<file path="config.mk">
export PLATFORM = asap7
export DESIGN_NAME = run_monitor
export DESIGN_NICKNAME = d
export VERILOG_FILES = /design/src/rtl/run_monitor_pkg.sv /design/src/rtl/skid_fifo2.sv /design/src/rtl/run_monitor.sv
export SDC_FILE = /design/constraint.sdc
export NUM_CORES = 1
export LEC_CHECK = 0
export BUFFER_PORTS_ARGS = -buffer_cell BUFx4_ASAP7_75t_R
export CORE_MARGIN = 1
export CORE_UTILIZATION = 47
export CORNER = BC
export DETAILED_ROUTE_END_ITERATION = 6
export HOLD_SLACK_MARGIN = 6.0
export MAX_ROUTING_LAYER = M5
export PLACE_DENSITY = 0.71
export SYNTH_ARGS = -nofsm -noshare
export SYNTH_HDL_FRONTEND = slang
export SYNTH_SLANG_ARGS = --single-unit
</file>
<file path="constraint.sdc">
# times in ps, capacitances in fF
create_clock -name clk -period 423 [get_ports clk]
set_clock_uncertainty 5 [all_clocks]
set_input_delay 84.6 -clock clk [delete_from_list [all_inputs] [get_ports clk]]
set_output_delay 84.6 -clock clk [all_outputs]
set_load 0.5 [all_outputs]
</file>
<file path="src/rtl/run_monitor_pkg.sv">
// Shared types and default parameters for the run controller / memory dumper.
package run_monitor_pkg;

    typedef enum logic [2:0] {
        RM_IDLE,
        RM_RUN,
        RM_DRAIN,
        RM_DUMP,
        RM_DONE
    } rm_state_e;

    localparam int unsigned RM_ADDR_W          = 9;
    localparam int unsigned RM_DATA_W          = 32;
    localparam int unsigned RM_CNT_W           = 16;
    localparam int unsigned RM_TIMEOUT_CYCLES  = 300;
    localparam int unsigned RM_DRAIN_CYCLES    = 2;
    localparam bit          RM_DUMP_ON_TIMEOUT = 1'b0;
    localparam int unsigned RM_FIFO_DEPTH      = 2;

endpackage

</file>
<file path="src/rtl/skid_fifo2.sv">
// Two-entry FIFO with a registered head word, so the stream payload comes straight from flops.
module skid_fifo2 #(
    parameter int unsigned WIDTH = 8
) (
    input  logic             clk,
    input  logic             rst,
    input  logic             push,
    input  logic [WIDTH-1:0] push_data,
    input  logic             pop,
    output logic             valid,
    output logic [WIDTH-1:0] head,
    output logic [1:0]       count
);

    logic [WIDTH-1:0] tail;

    always_ff @(posedge clk or posedge rst) begin
        if (rst) begin
            head  <= '0;
            tail  <= '0;
            count <= 2'd0;
        end else begin
            unique case ({push, pop})
                2'b10: begin
                    if (count == 2'd0) head <= push_data;
                    else               tail <= push_data;
                    count <= count + 2'd1;
                end
                2'b01: begin
                    head  <= tail;
                    count <= count - 2'd1;
                end
                2'b11: begin
                    // Occupancy unchanged; head only moves when it is consumed.
                    if (count == 2'd1) begin
                        head <= push_data;
                    end else begin
                        head <= tail;
                        tail <= push_data;
                    end
                end
                default: ;
            endcase
        end
    end

    assign valid = (count != 2'd0);

endmodule

</file>
<file path="src/rtl/run_monitor.sv">
// Run controller: counts RUN cycles, catches the finish edge or a watchdog timeout, halts the CPU
// and streams the whole data memory out over a valid/ready port.
module run_monitor
    import run_monitor_pkg::*;
#(
    parameter int unsigned ADDR_W          = RM_ADDR_W,
    parameter int unsigned DATA_W          = RM_DATA_W,
    parameter int unsigned CNT_W           = RM_CNT_W,
    parameter int unsigned TIMEOUT_CYCLES  = RM_TIMEOUT_CYCLES,
    parameter int unsigned DRAIN_CYCLES    = RM_DRAIN_CYCLES,
    parameter bit          DUMP_ON_TIMEOUT = RM_DUMP_ON_TIMEOUT
) (
    input  logic              clk,
    input  logic              rst,
    input  logic              start,
    input  logic              finish,
    output logic              halt,
    output logic              mem_ren,
    output logic [ADDR_W-1:0] mem_raddr,
    input  logic [DATA_W-1:0] mem_rdata,
    output logic              dump_valid,
    input  logic              dump_ready,
    output logic [DATA_W-1:0] dump_data,
    output logic [ADDR_W-1:0] dump_addr,
    output logic              dump_last,
    output logic              done,
    output logic              timed_out,
    output logic [CNT_W-1:0]  cycles
);

    localparam int unsigned FW      = DATA_W + ADDR_W + 1;
    localparam int unsigned DRAIN_W = $clog2(DRAIN_CYCLES + 2);
    localparam logic [DRAIN_W-1:0] DRAIN_LAST =
        DRAIN_W'((DRAIN_CYCLES == 0) ? 0 : DRAIN_CYCLES - 1);
    localparam logic [CNT_W-1:0]  TIMEOUT_LAST = CNT_W'(TIMEOUT_CYCLES - 1);
    localparam logic [ADDR_W-1:0] LAST_ADDR    = '1;

    rm_state_e            state;
    logic                 finish_q;
    logic                 finish_edge;
    logic [DRAIN_W-1:0]   drain_cnt;
    logic [ADDR_W-1:0]    addr_q;
    logic                 issue_done_q;
    logic                 rd_pending_q;
    logic [ADDR_W-1:0]    rd_addr_q;
    logic                 rd_last_q;
    logic                 issue;
    logic                 fifo_pop;
    logic [1:0]           fifo_count;
    logic [FW-1:0]        fifo_head;

    assign finish_edge = finish & ~finish_q;

    // Credit check: a word popped this cycle frees its slot for a read issued this cycle.
    always_comb begin
        fifo_pop = dump_valid & dump_ready;
        issue    = 1'b0;
        if (state == RM_DUMP && !issue_done_q) begin
            issue = (({1'b0, fifo_count} + {2'b00, rd_pending_q}) <
                     (3'(RM_FIFO_DEPTH) + {2'b00, fifo_pop}));
        end
    end

    assign mem_ren   = issue;
    assign mem_raddr = addr_q;

    always_ff @(posedge clk or posedge rst) begin
        if (rst) begin
            state        <= RM_IDLE;
            finish_q     <= 1'b0;
            cycles       <= '0;
            done         <= 1'b0;
            timed_out    <= 1'b0;
            halt         <= 1'b0;
            drain_cnt    <= '0;
            addr_q       <= '0;
            issue_done_q <= 1'b0;
            rd_pending_q <= 1'b0;
            rd_addr_q    <= '0;
            rd_last_q    <= 1'b0;
        end else begin
            rd_pending_q <= issue;
            rd_addr_q    <= addr_q;
            rd_last_q    <= (addr_q == LAST_ADDR);

            unique case (state)
                RM_IDLE, RM_DONE: begin
                    if (start) begin
                        state     <= RM_RUN;
                        cycles    <= '0;
                        done      <= 1'b0;
                        timed_out <= 1'b0;
                        halt      <= 1'b0;
                        // Arm with the current level so a finish already high is not an edge.
                        finish_q  <= finish;
                    end
                end
                RM_RUN: begin
                    finish_q <= finish;
                    if (cycles != '1) cycles <= cycles + 1'b1;
                    if (finish_edge) begin
                        state     <= RM_DRAIN;
                        halt      <= 1'b1;
                        drain_cnt <= '0;
                    end else if (cycles == TIMEOUT_LAST) begin
                        timed_out <= 1'b1;
                        halt      <= 1'b1;
                        if (DUMP_ON_TIMEOUT) begin
                            state     <= RM_DRAIN;
                            drain_cnt <= '0;
                        end else begin
                            state <= RM_DONE;
                            done  <= 1'b1;
                        end
                    end
                end
                RM_DRAIN: begin
                    drain_cnt <= drain_cnt + 1'b1;
                    if (drain_cnt == DRAIN_LAST) begin
                        state        <= RM_DUMP;
                        addr_q       <= '0;
                        issue_done_q <= 1'b0;
                    end
                end
                RM_DUMP: begin
                    if (issue) begin
                        addr_q <= addr_q + 1'b1;
                        if (addr_q == LAST_ADDR) issue_done_q <= 1'b1;
                    end
                    if (fifo_pop && dump_last) begin
                        state <= RM_DONE;
                        done  <= 1'b1;
                    end
                end
                default: state <= RM_IDLE;
            endcase
        end
    end

    skid_fifo2 #(
        .WIDTH(FW)
    ) u_fifo (
        .clk      (clk),
        .rst      (rst),
        .push     (rd_pending_q),
        .push_data({mem_rdata, rd_addr_q, rd_last_q}),
        .pop      (fifo_pop),
        .valid    (dump_valid),
        .head     (fifo_head),
        .count    (fifo_count)
    );

    assign {dump_data, dump_addr, dump_last} = fifo_head;

endmodule

</file>
==> results of run 1 <==
report_power, final:
| group | total, mW | leakage [nW] | internal [mW] | switching (mW) |
|---|---|---|---|---|
| registers | 0.628 | 14.9 | 0.553 | 0.0750 |
| clock network | 0.542 | 5.26 | 0.353 | 0.189 |
| logic | 0.634 | 37.0 | 0.335 | 0.299 |
cells in the final DEF (no fill, tap or decap), types with 17 or more instances in the layout:
master	count
OR3x1	44
OA21x2	42
OR4x1	17
AND2x2	20
INVx1	111
OA211x2	36
DFFASRHQNx1	132
BUFx4	109
AND3x1	23
AO21x1	81
AOI21x1	19
TIEHIx1	132
layer usage:
layer,part of all wire,GRT usage,wire length (um)
M2,0.35,0.2061,680
M6,0,-,0
M7,0,-,0
M4,0.11,0.02746,214
M3,0.50,0.1848,986
M5,0.037,0.02957,72
kinds of logic after synthesis:
family	share of synthesized area
AOI/OAI and AO/OA	0.2397
xor gates and xnor gates	0.01176
DFF	0.5174
other	0.0004523
and+or+nand+nor	0.1395
buffers and inverters	0.09121
worst paths after layout:
check / endpoint / slack [ps] / depth (start not counted) / startpoint
worst min-delay path: u_fifo.head[35] / 34 / 2 / rst
worst max register to register: cycles[4] / 156 / 5 / state[1]
min in group clk: u_fifo.tail[2] / 34 / 1 / u_fifo.tail[2]
worst min register to register: u_fifo.tail[2] / 34 / 1 / u_fifo.tail[2]
worst max-delay path: mem_ren / 86 / 4 / state[2]
max in group asynchronous: finish_q / 247 / 3 / rst
cell type report:
| type | instances | area share |
|---|---|---|
| flip-flops and latches | 132 | 0.4208 |
| tie cells | 132 | 0.04855 |
| repair buffers | 114 | 0.09809 |
| inverters | 112 | 0.04144 |
| well taps | 104 | 0.02550 |
| clock buffers | 28 | 0.04488 |
| multi-input cells | 365 | 0.3179 |
| clock inverters | 4 | 0.002820 |
sequential cells by signal (all words and copies together) (netlist names), 2 cells and up:
| name | flops |
|---|---|
| state | 3 |
| u_fifo.head | 42 |
| u_fifo.count | 2 |
| mem_raddr | 9 |
| rd_addr_q | 9 |
| u_fifo.tail | 42 |
| cycles | 16 |
| drain_cnt | 2 |
through the flow:
step           cells  area [um^2]
6_report         991        118.9
5_1_grt          991        118.9
4_1_cts          991        118.9
3_5_place_dp     959        113.2
3_3_place_gp     959        113.2
2_1_floorplan    787        102.4
critical path: cells and delay by family, from the launching register on:
family | cells | cell delay, ps
and+or+nand+nor | 2 | 64
DFF | 1 | 66
buffers and inverters | 2 | 54
==> impl_metrics.json, run 1 <==
{
  "gp_congestion": 0.6135,
  "yosysMostFrequentCell": "DFFASRHQNx1",
  "ys_seq_area_frac": 0.5174,
  "post_cts_resize_count": 0,
  "ys.flop_type": "DFFASRHQNx1",
  "max_stage_delay_ps": 66,
  "via_count": 6867,
  "io_pins": 109,
  "routed_wl_um": 1953,
  "ys_top_cells_by_area": "DFFASRHQNx1 52%, AO21x1 7.3%, INVx1 5.1%",
  "power_leakage_nw": 57.16,
  "rsz0062_at_grt": "no",
  "worstSetupPathType": "reg -> out",
  "nFillCells": 1012,
  "syn_area_um2": 96.71,
  "cp.arrival_ps": 247,
  "hold_viol_final": 0,
  "syn_inst": 656,
  "remaining_drc_errors": 0,
  "fin_ws_ps": 86.34,
  "fin_crit_ps": 336.7,
  "viasPerCell": 6.929,
  "ant_nets": 0,
  "num_antenna_cells": 0,
  "rows": 52,
  "grt_start_max_net_pins": 101,
  "clock_latency_ps": 62,
  "grt_pass1_wl_um": 3156,
  "critPathCaptureType": "output port",
  "place_ws_ps": 103.6,
  "yosysTopAreaCellShare": 0.5174,
  "ys_top_cells_by_count": "132 x DFFASRHQNx1, 112 x INVx1, 81 x AO21x1, 44 x OR3x1, 42 x OA21x2",
  "synth_area_leader_cell": "DFFASRHQNx1",
  "hold_buffers": 0,
  "fin_nets": 911,
  "first_global_vias": 6390,
  "cp_max_fo": 10,
  "dr.pass1.iters": 4,
  "h-tree-depth": 4,
  "ys_seq_elements": 132,
  "worstHoldPathType": "in -> async",
  "slowest_stage": "DFFASRHQNx1",
  "p_total_mw": 1.803,
  "final_max_slew_viol_count": 0,
  "layout-drive-gt1-share": 0.3067,
  "tritoncts": "done",
  "outcome": "completed",
  "area.sequential_um2": 50.04,
  "cp.required_ps": 333,
  "die-width_um": 16.34,
  "ys_warn_count": 1,
  "synthToLayoutAreaGrowth_pct": 22.96,
  "wl_per_cell_um": 1.971,
  "cp-start-kind": "flip-flop",
  "setup_viol": 0,
  "fin_tns_setup_ps": 0,
  "clk_pin_slew_ps": 11,
  "cts.sinks": 132,
  "fin_util": 0.5919,
  "grt.total_usage": 0.1188,
  "die_h_um": 16.34,
  "p_per_area_mw_per_mm2": 15170,
  "start_util": 0.4814,
  "hpwl_um": 1340,
  "gr-total-overflow": 0,
  "die-area_um2": 267.1,
  "cts_buffers": 17,
  "cts_root_buffer": "BUFx4",
  "multi_input_area_um2": 37.81,
  "port_buffers": 108,
  "fmax_ghz": 2.970,
  "holdWs_ps": 33.54,
  "worst_pin_slew_ps": 264.9,
  "period_share": 0.7959,
  "ys_types": 37,
  "cap_violations": 0,
  "cts_setup_buffers": 0,
  "maxSlewHeadroom": 0.1722,
  "coreArea_um2": 200.9,
  "ys_async_sr_fraction": 1.000,
  "irDropWorstVdd_v": 0.004100,
  "crit_chain": "INVx1 > OR4x1 > NOR2x1 > BUFx4",
  "drtIter0Drc": 261,
  "clockBufferDepth": 2,
  "syn_avg_cell_area_um2": 0.1474
}
Note: power is estimated with default switching activity, not from simulation.
==> run 2, diff against run 1 <==
--- a/config.mk
+++ b/config.mk
@@ -12,7 +12,7 @@
 export DETAILED_ROUTE_END_ITERATION = 6
 export HOLD_SLACK_MARGIN = 6.0
 export MAX_ROUTING_LAYER = M5
-export PLACE_DENSITY = 0.71
+export PLACE_DENSITY = 0.74
 export SYNTH_ARGS = -nofsm -noshare
 export SYNTH_HDL_FRONTEND = slang
 export SYNTH_SLANG_ARGS = --single-unit
==> constraint.sdc (replaced) <==
# times in ps, capacitances in fF
create_clock -name clk -period 270 [get_ports clk]
set_clock_uncertainty 5 [all_clocks]
set_input_delay 54 -clock clk [delete_from_list [all_inputs] [get_ports clk]]
set_output_delay 54 -clock clk [all_outputs]
set_load 0.5 [all_outputs]
==> run 2 against run 1 <==
Effect of this change:
- critical path depth stayed put
- utilization rose by 1.2 points
- hold slack got worse by 19 ps
- largest cell class unchanged
- critical endpoint unchanged
- sequential power increased by 52%
- non-clock buffer count increased by 26
==> impl_metrics.json, run 2 (same netlist as run 1, synthesis figures left out) <==
{
  "mostFrequentLayoutCells": "132 x DFFASRHQNx1, 132 x TIEHIx1, 111 x INVx1",
  "rows": 52,
  "wl_m2_um": 716,
  "io_pins": 109,
  "fin_nets": 937,
  "clock_latency_ps": 63,
  "worst_pin_slew_ps": 142.7,
  "die-width_um": 16.34,
  "clk_pin_slew_ps": 11,
  "fin_tns_setup_ps": 0,
  "drtIter0Drc": 210,
  "r2r_end": "u_fifo.head[26]",
  "worstSetupPathType": "reg -> out",
  "num_antenna_cells": 0,
  "gp_congestion": 0.5900,
  "wl_per_cell_um": 1.931,
  "routed_wl_um": 1964,
  "die-area_um2": 267.1,
  "setup_viol": 0,
  "p_per_area_mw_per_mm2": 23310,
  "hpwl_um": 1370,
  "outcome": "completed",
  "p_total_mw": 2.830,
  "grt.total_usage": 0.1191,
  "highest_layer": "M5",
  "crit_start": "state[1]",
  "cap_violations": 0,
  "final_max_slew_viol_count": 0,
  "rrSetupSlack_ps": 26,
  "via_count": 6902,
  "viasPerCell": 6.787,
  "cp.required_ps": 211,
  "layout-drive-gt1-share": 0.3275,
  "clockBufferDepth": 2,
  "cp_max_fo": 12,
  "r2r-start": "u_fifo.count[1]",
  "grt_start_max_net_pins": 47,
  "hold_viol_final": 0,
  "cp.arrival_ps": 200,
  "fmax_ghz": 3.862,
  "port_buffers": 108,
  "start_util": 0.4814,
  "critPathCaptureType": "output port",
  "endpoint": "mem_ren",
  "synthToLayoutAreaGrowth_pct": 25.54,
  "maxSlewHeadroom": 0.5541,
  "dr.pass1.iters": 4,
  "fin_crit_ps": 258.9,
  "fin_util": 0.6043,
  "dr_wl_m4_um": 196,
  "remaining_drc_errors": 0,
  "dr_wl_m3_um": 980,
  "cp-start-kind": "flip-flop",
  "worstHoldPathType": "in -> async",
  "cts_buffers": 17,
  "cts_root_buffer": "BUFx4",
  "rsz0062_at_grt": "no",
  "power_leakage_nw": 60.26,
  "period_share": 0.9589,
  "irDropWorstVdd_v": 0.006653,
  "placed_area_um2": 115.0,
  "first_global_vias": 6535,
  "coreArea_um2": 200.9,
  "cts.sinks": 132,
  "grt_pass1_wl_um": 3165,
  "rr_worst_depth": 6,
  "die_h_um": 16.34,
  "ant_nets": 0,
  "gr-total-overflow": 0,
  "postLayoutCellArea_um2": 121.4,
  "tritoncts": "done",
  "h-tree-depth": 4,
  "top_regs": "u_fifo.head x42, u_fifo.tail x42, cycles x16"
}
[run 2: area by class of cell]
cell class                 instances  area, um^2
inverter                         112       4.928
multi-input combinational        365       37.86
tie                              132       5.774
sequential                       132       50.04
timing repair buffer             140       14.11
tap                              104       3.033
clock inverter                     8      0.9331
clock buffer                      24       4.724
fill                            1080       79.50
[run 2: worst max-delay path, cell delays in order, from the launching register on]
cell and delay (ps):
DFFASRHQNx1 44, BUFx4f 22, OR4x1 36, NOR2x2 13
BUFx4 20
[run 2: where the power goes]
| group | switching [mW] | leakage [nW] | internal (mW) |
|---|---|---|---|
| logic | 0.506 | 40.4 | 0.550 |
| registers | 0.0906 | 14.9 | 0.865 |
| clock network | 0.313 | 5.02 | 0.505 |
| total | 0.910 | 60.3 | 1.92 |
[run 2: layer usage]
layer	up-vias	GRT usage
M7	-	-
M2	3843	0.2051
M5	0	0.02436
M4	71	0.02952
M1	2576	-
M3	412	0.1887
M6	0	-
[run 2: worst min-delay path by stage]
stage / endpoint / slack (ps) / cells past startpoint
floorplan: u_fifo.tail[0] / 32 / 1
global placement: u_fifo.tail[4] / 34 / 1
detailed placement: u_fifo.tail[5] / 34 / 1
CTS: finish_q / 8 / 2
global route: finish_q / 17 / 3
finish: mem_raddr[0] / 14 / 3
[run 2: what timing repair did]
item                                    CTS  global route
endpoints found under the hold margin     0             2
cloned                                    0             0
endpoints found under the setup margin    1             1
pin swaps                                 1             1
setup buffers                             5             1
gates resized for setup                   1             1
hold buffers                              0             2
[run 2: through the flow]
step | setup slack [ps] | cells | hold WS (ps)
floorplan | 40.19 | 787 | 32.21
global placement | 33.00 | 977 | 33.53
detailed placement | 31.19 | 977 | 33.70
CTS | 5.035 | 1014 | 7.522
global route | 3.703 | 1017 | 16.73
finish | 11.10 | 1017 | 14.15
==> run 3, diff against run 2 <==
--- a/config.mk
+++ b/config.mk
@@ -5,14 +5,15 @@
 export SDC_FILE = /design/constraint.sdc
 export NUM_CORES = 1
 export LEC_CHECK = 0
+export ABC_AREA = 1
 export BUFFER_PORTS_ARGS = -buffer_cell BUFx4_ASAP7_75t_R
 export CORE_MARGIN = 1
-export CORE_UTILIZATION = 47
+export CORE_UTILIZATION = 50
 export CORNER = BC
 export DETAILED_ROUTE_END_ITERATION = 6
 export HOLD_SLACK_MARGIN = 6.0
 export MAX_ROUTING_LAYER = M5
-export PLACE_DENSITY = 0.74
+export PLACE_DENSITY = 0.77
 export SYNTH_ARGS = -nofsm -noshare
 export SYNTH_HDL_FRONTEND = slang
 export SYNTH_SLANG_ARGS = --single-unit
==> constraint.sdc (replaced) <==
# times in ps, capacitances in fF
create_clock -name clk -period 270 [get_ports clk]
set_clock_uncertainty 5 [all_clocks]
set_input_delay 0 -clock clk [delete_from_list [all_inputs] [get_ports clk]]
set_output_delay 0 -clock clk [all_outputs]
set_load 0.5 [all_outputs]
==> run 3 against run 2 <==
Effect of this change:
- cell area is 16% higher
- via count is 11% higher
- wire length is 6.4% higher
- cell count is 26% higher
- hold slack worse by 3.5 ps
- synthesized cell count is 14% higher
- clock power is 2.6% higher
- total power is 27% higher
- synthesized area is 6.9% higher
- critical path type unchanged
- critical endpoint unchanged
- largest power group unchanged
- highest routed layer unchanged
==> impl_metrics.json, run 3 <==
{
  "outcome": "completed",
  "worstSetupPathType": "reg -> out",
  "clk_pin_slew_ps": 12,
  "dr.pass1.iters": 3,
  "grt.total_usage": 0.1279,
  "crit_buf_inv": 4,
  "slowest_stage": "DFFASRHQNx1",
  "grt_pass1_wl_um": 3443,
  "routed_wl_um": 2090,
  "p_sw_frac": 0.3474,
  "rows": 52,
  "mostFrequentLayoutCells": "181 x BUFx2, 164 x INVx1, 132 x DFFASRHQNx1, 132 x TIEHIx1, 109 x BUFx4",
  "multi_input_area_um2": 41.95,
  "cts.sinks": 132,
  "syn_inst": 745,
  "die-width_um": 16.38,
  "cp_max_fo": 6,
  "r2r-start": "u_fifo.count[0]",
  "io_pins": 109,
  "fin_tns_setup_ps": 0,
  "ys_types": 29,
  "drtIter0Drc": 91,
  "crit_start": "state[2]",
  "layout-drive-gt1-share": 0.3673,
  "cts_buffers": 17,
  "switching_power_mw": 1.253,
  "syn_avg_cell_area_um2": 0.1388,
  "start_util": 0.5145,
  "ys_seq_elements": 132,
  "die-area_um2": 268.2,
  "power_leakage_nw": 70.27,
  "ys_async_sr_fraction": 1.000,
  "hold_viol_final": 0,
  "max_stage_delay_ps": 51,
  "ys_top_cells_by_area": "DFFASRHQNx1 48%, NOR2x1 8.1%, INVx1 7.0%",
  "gp_congestion": 0.5813,
  "pwr-share-clk": 0.233,
  "coreArea_um2": 200.9,
  "p_seq_frac": 0.340,
  "fin_crit_ps": 253.7,
  "num_antenna_cells": 0,
  "crit_chain": "INVx1 > NOR2x1 > AND3x1 > NAND2x1 > INVx1 > NAND2x1 > INVx1 > BUFx4",
  "p_per_area_mw_per_mm2": 25580,
  "critPathCaptureType": "output port",
  "clockBufferDepth": 2,
  "die_h_um": 16.38,
  "top_regs": "u_fifo.head x42, u_fifo.tail x42, cycles x16",
  "pwr-share-comb": 0.427,
  "first_global_vias": 7390,
  "area.sequential_um2": 50.04,
  "dp.cells": 1069,
  "internal_power_mw": 2.354,
  "ys_top_cells_by_count": "165 x INVx1, 132 x DFFASRHQNx1, 96 x NOR2x1, 66 x NAND2x1, 65 x AO21x1",
  "irDropWorstVdd_v": 0.008005,
  "wl_per_cell_um": 1.629,
  "cap_violations": 0,
  "fmax_ghz": 3.942,
  "h-tree-depth": 4,
  "synth_area_leader_cell": "DFFASRHQNx1",
  "grt_start_max_net_pins": 49,
  "cp.arrival_ps": 249,
  "worstHoldPathType": "in -> async",
  "clock_latency_ps": 61,
  "cp_top_family": "simple AND/OR/NAND/NOR gates",
  "ys.flop_type": "DFFASRHQNx1",
  "fin_nets": 1203,
  "port_buffers": 108,
  "worst_pin_slew_ps": 170.8,
  "cp-start-kind": "flip-flop",
  "nFillCells": 956,
  "via_count": 7628,
  "viasPerCell": 5.945,
  "synthToLayoutAreaGrowth_pct": 36.40,
  "yosysTopAreaCellShare": 0.4841,
  "cpMostUsedCell": "INVx1",
  "yosysMostFrequentCell": "INVx1",
  "cp.required_ps": 265,
  "maxSlewHeadroom": 0.4661,
  "ys_seq_area_frac": 0.4841,
  "setup_viol": 0,
  "final_cells": 1283,
  "hpwl_um": 1356,
  "post_cts_resize_count": 0,
  "rsz0062_at_grt": "no",
  "ys_warn_count": 1,
  "final_max_slew_viol_count": 0,
  "remaining_drc_errors": 0,
  "ant_nets": 0,
  "tritoncts": "done",
  "cts_root_buffer": "BUFx4",
  "period_share": 0.9395,
  "layout_commonest_cell": "BUFx2",
  "gr-total-overflow": 0,
  "syn_area_um2": 103.4
}
[run 3: cell count changes in the layout (fill, tap and decap cells not counted), moves of 10 or more]
| cell | previous run | this run |
|---|---|---|
| OR3x1 | 44 | 0 |
| AOI211x1 | 10 | 0 |
| NAND2x1 | 10 | 65 |
| OA211x2 | 36 | 0 |
| XOR2x2 | 0 | 15 |
| AND2x2 | 20 | 8 |
| AO21x1 | 81 | 65 |
| OR4x1 | 17 | 0 |
| AND3x1 | 23 | 9 |
| AOI22x1 | 0 | 32 |
| NOR2x1 | 6 | 96 |
| BUFx2 | 3 | 181 |
| INVx1 | 111 | 164 |
[run 3: worst paths after layout]
path                       cells past startpoint               to  slack (ps)
setup / recovery                               8          mem_ren          16
hold / removal                                 7   u_fifo.head[2]          11
setup reg to reg                               8  u_fifo.head[30]          32
hold reg to reg                                1     rd_addr_q[4]          33
max in group asynchronous                      7  u_fifo.head[35]         175
min in group clk                               8  u_fifo.head[30]          12
[run 3: metrics by stage]
stage | worst slack, ps | power (mW) | hold WS (ps) | util | cell area, um^2
after floorplan | 19.14 | 2.284 | -2.082 | - | 109.1
after global placement | 43.11 | 2.658 | 17.07 | 0.6067 | 121.9
after detailed placement | 38.78 | 2.670 | 16.73 | 0.6067 | 121.9
after CTS | 9.517 | 3.600 | 7.889 | 0.7009 | 140.8
after global routing | 2.556 | 3.730 | 8.884 | 0.7018 | 141.0
final | 16.34 | 3.607 | 10.61 | 0.7018 | 141.0
[run 3: routing by layer]
| metal | wire length (um) | GRT usage |
|---|---|---|
| M2 | 768 | 0.2161 |
| M3 | 1066 | 0.2047 |
| M4 | 174 | 0.02820 |
| M5 | 80 | 0.03095 |
| M6 | 0 | - |
| M7 | 0 | - |
[run 3: final cells by class]
type / count / share of cell area
Inverter: 171 / 0.05408
Sequential cell: 132 / 0.3549
Timing Repair Buffer: 312 / 0.1898
Multi-Input combinational cell: 400 / 0.2975
Clock buffer: 25 / 0.03516
Clock inverter: 7 / 0.006101
Tie cell: 132 / 0.04095
Tap cell: 104 / 0.02151
[run 3: logic make-up (layout without fill, tap and decap cells)]
kind of cell / after synthesis / count (layout) / synth area share
buf+inv: 212 / 515 / 0.1103
simple gates: 197 / 197 / 0.1776
compound gates: 186 / 186 / 0.2013
flops: 132 / 132 / 0.4841
xor+xnor: 17 / 17 / 0.02638
other cells: 1 / 132 / 0.0004231
[run 3: tightest hold or removal path: stages]
cell    delay [ps]
BUFx2           10
BUFx2           12
BUFx2           12
BUFx4           17
BUFx2           14
INVx3            8
BUFx6f          23
[run 3: timing repair]
item,4_1_cts,5_1_grt
hold buffers,180,0
endpoints found under the setup margin,0,1
setup buffers,0,2
endpoints found under the hold margin,133,0
[run 3: power by group through the flow]
stage | sequential, mW | combinational (mW) | clock, mW
finish | 1.23 | 1.54 | 0.840
CTS | 1.23 | 1.52 | 0.849
global route | 1.24 | 1.61 | 0.875
detailed placement | 1.24 | 1.43 | 0
floorplan | 1.21 | 1.08 | 0
global placement | 1.24 | 1.42 | 0
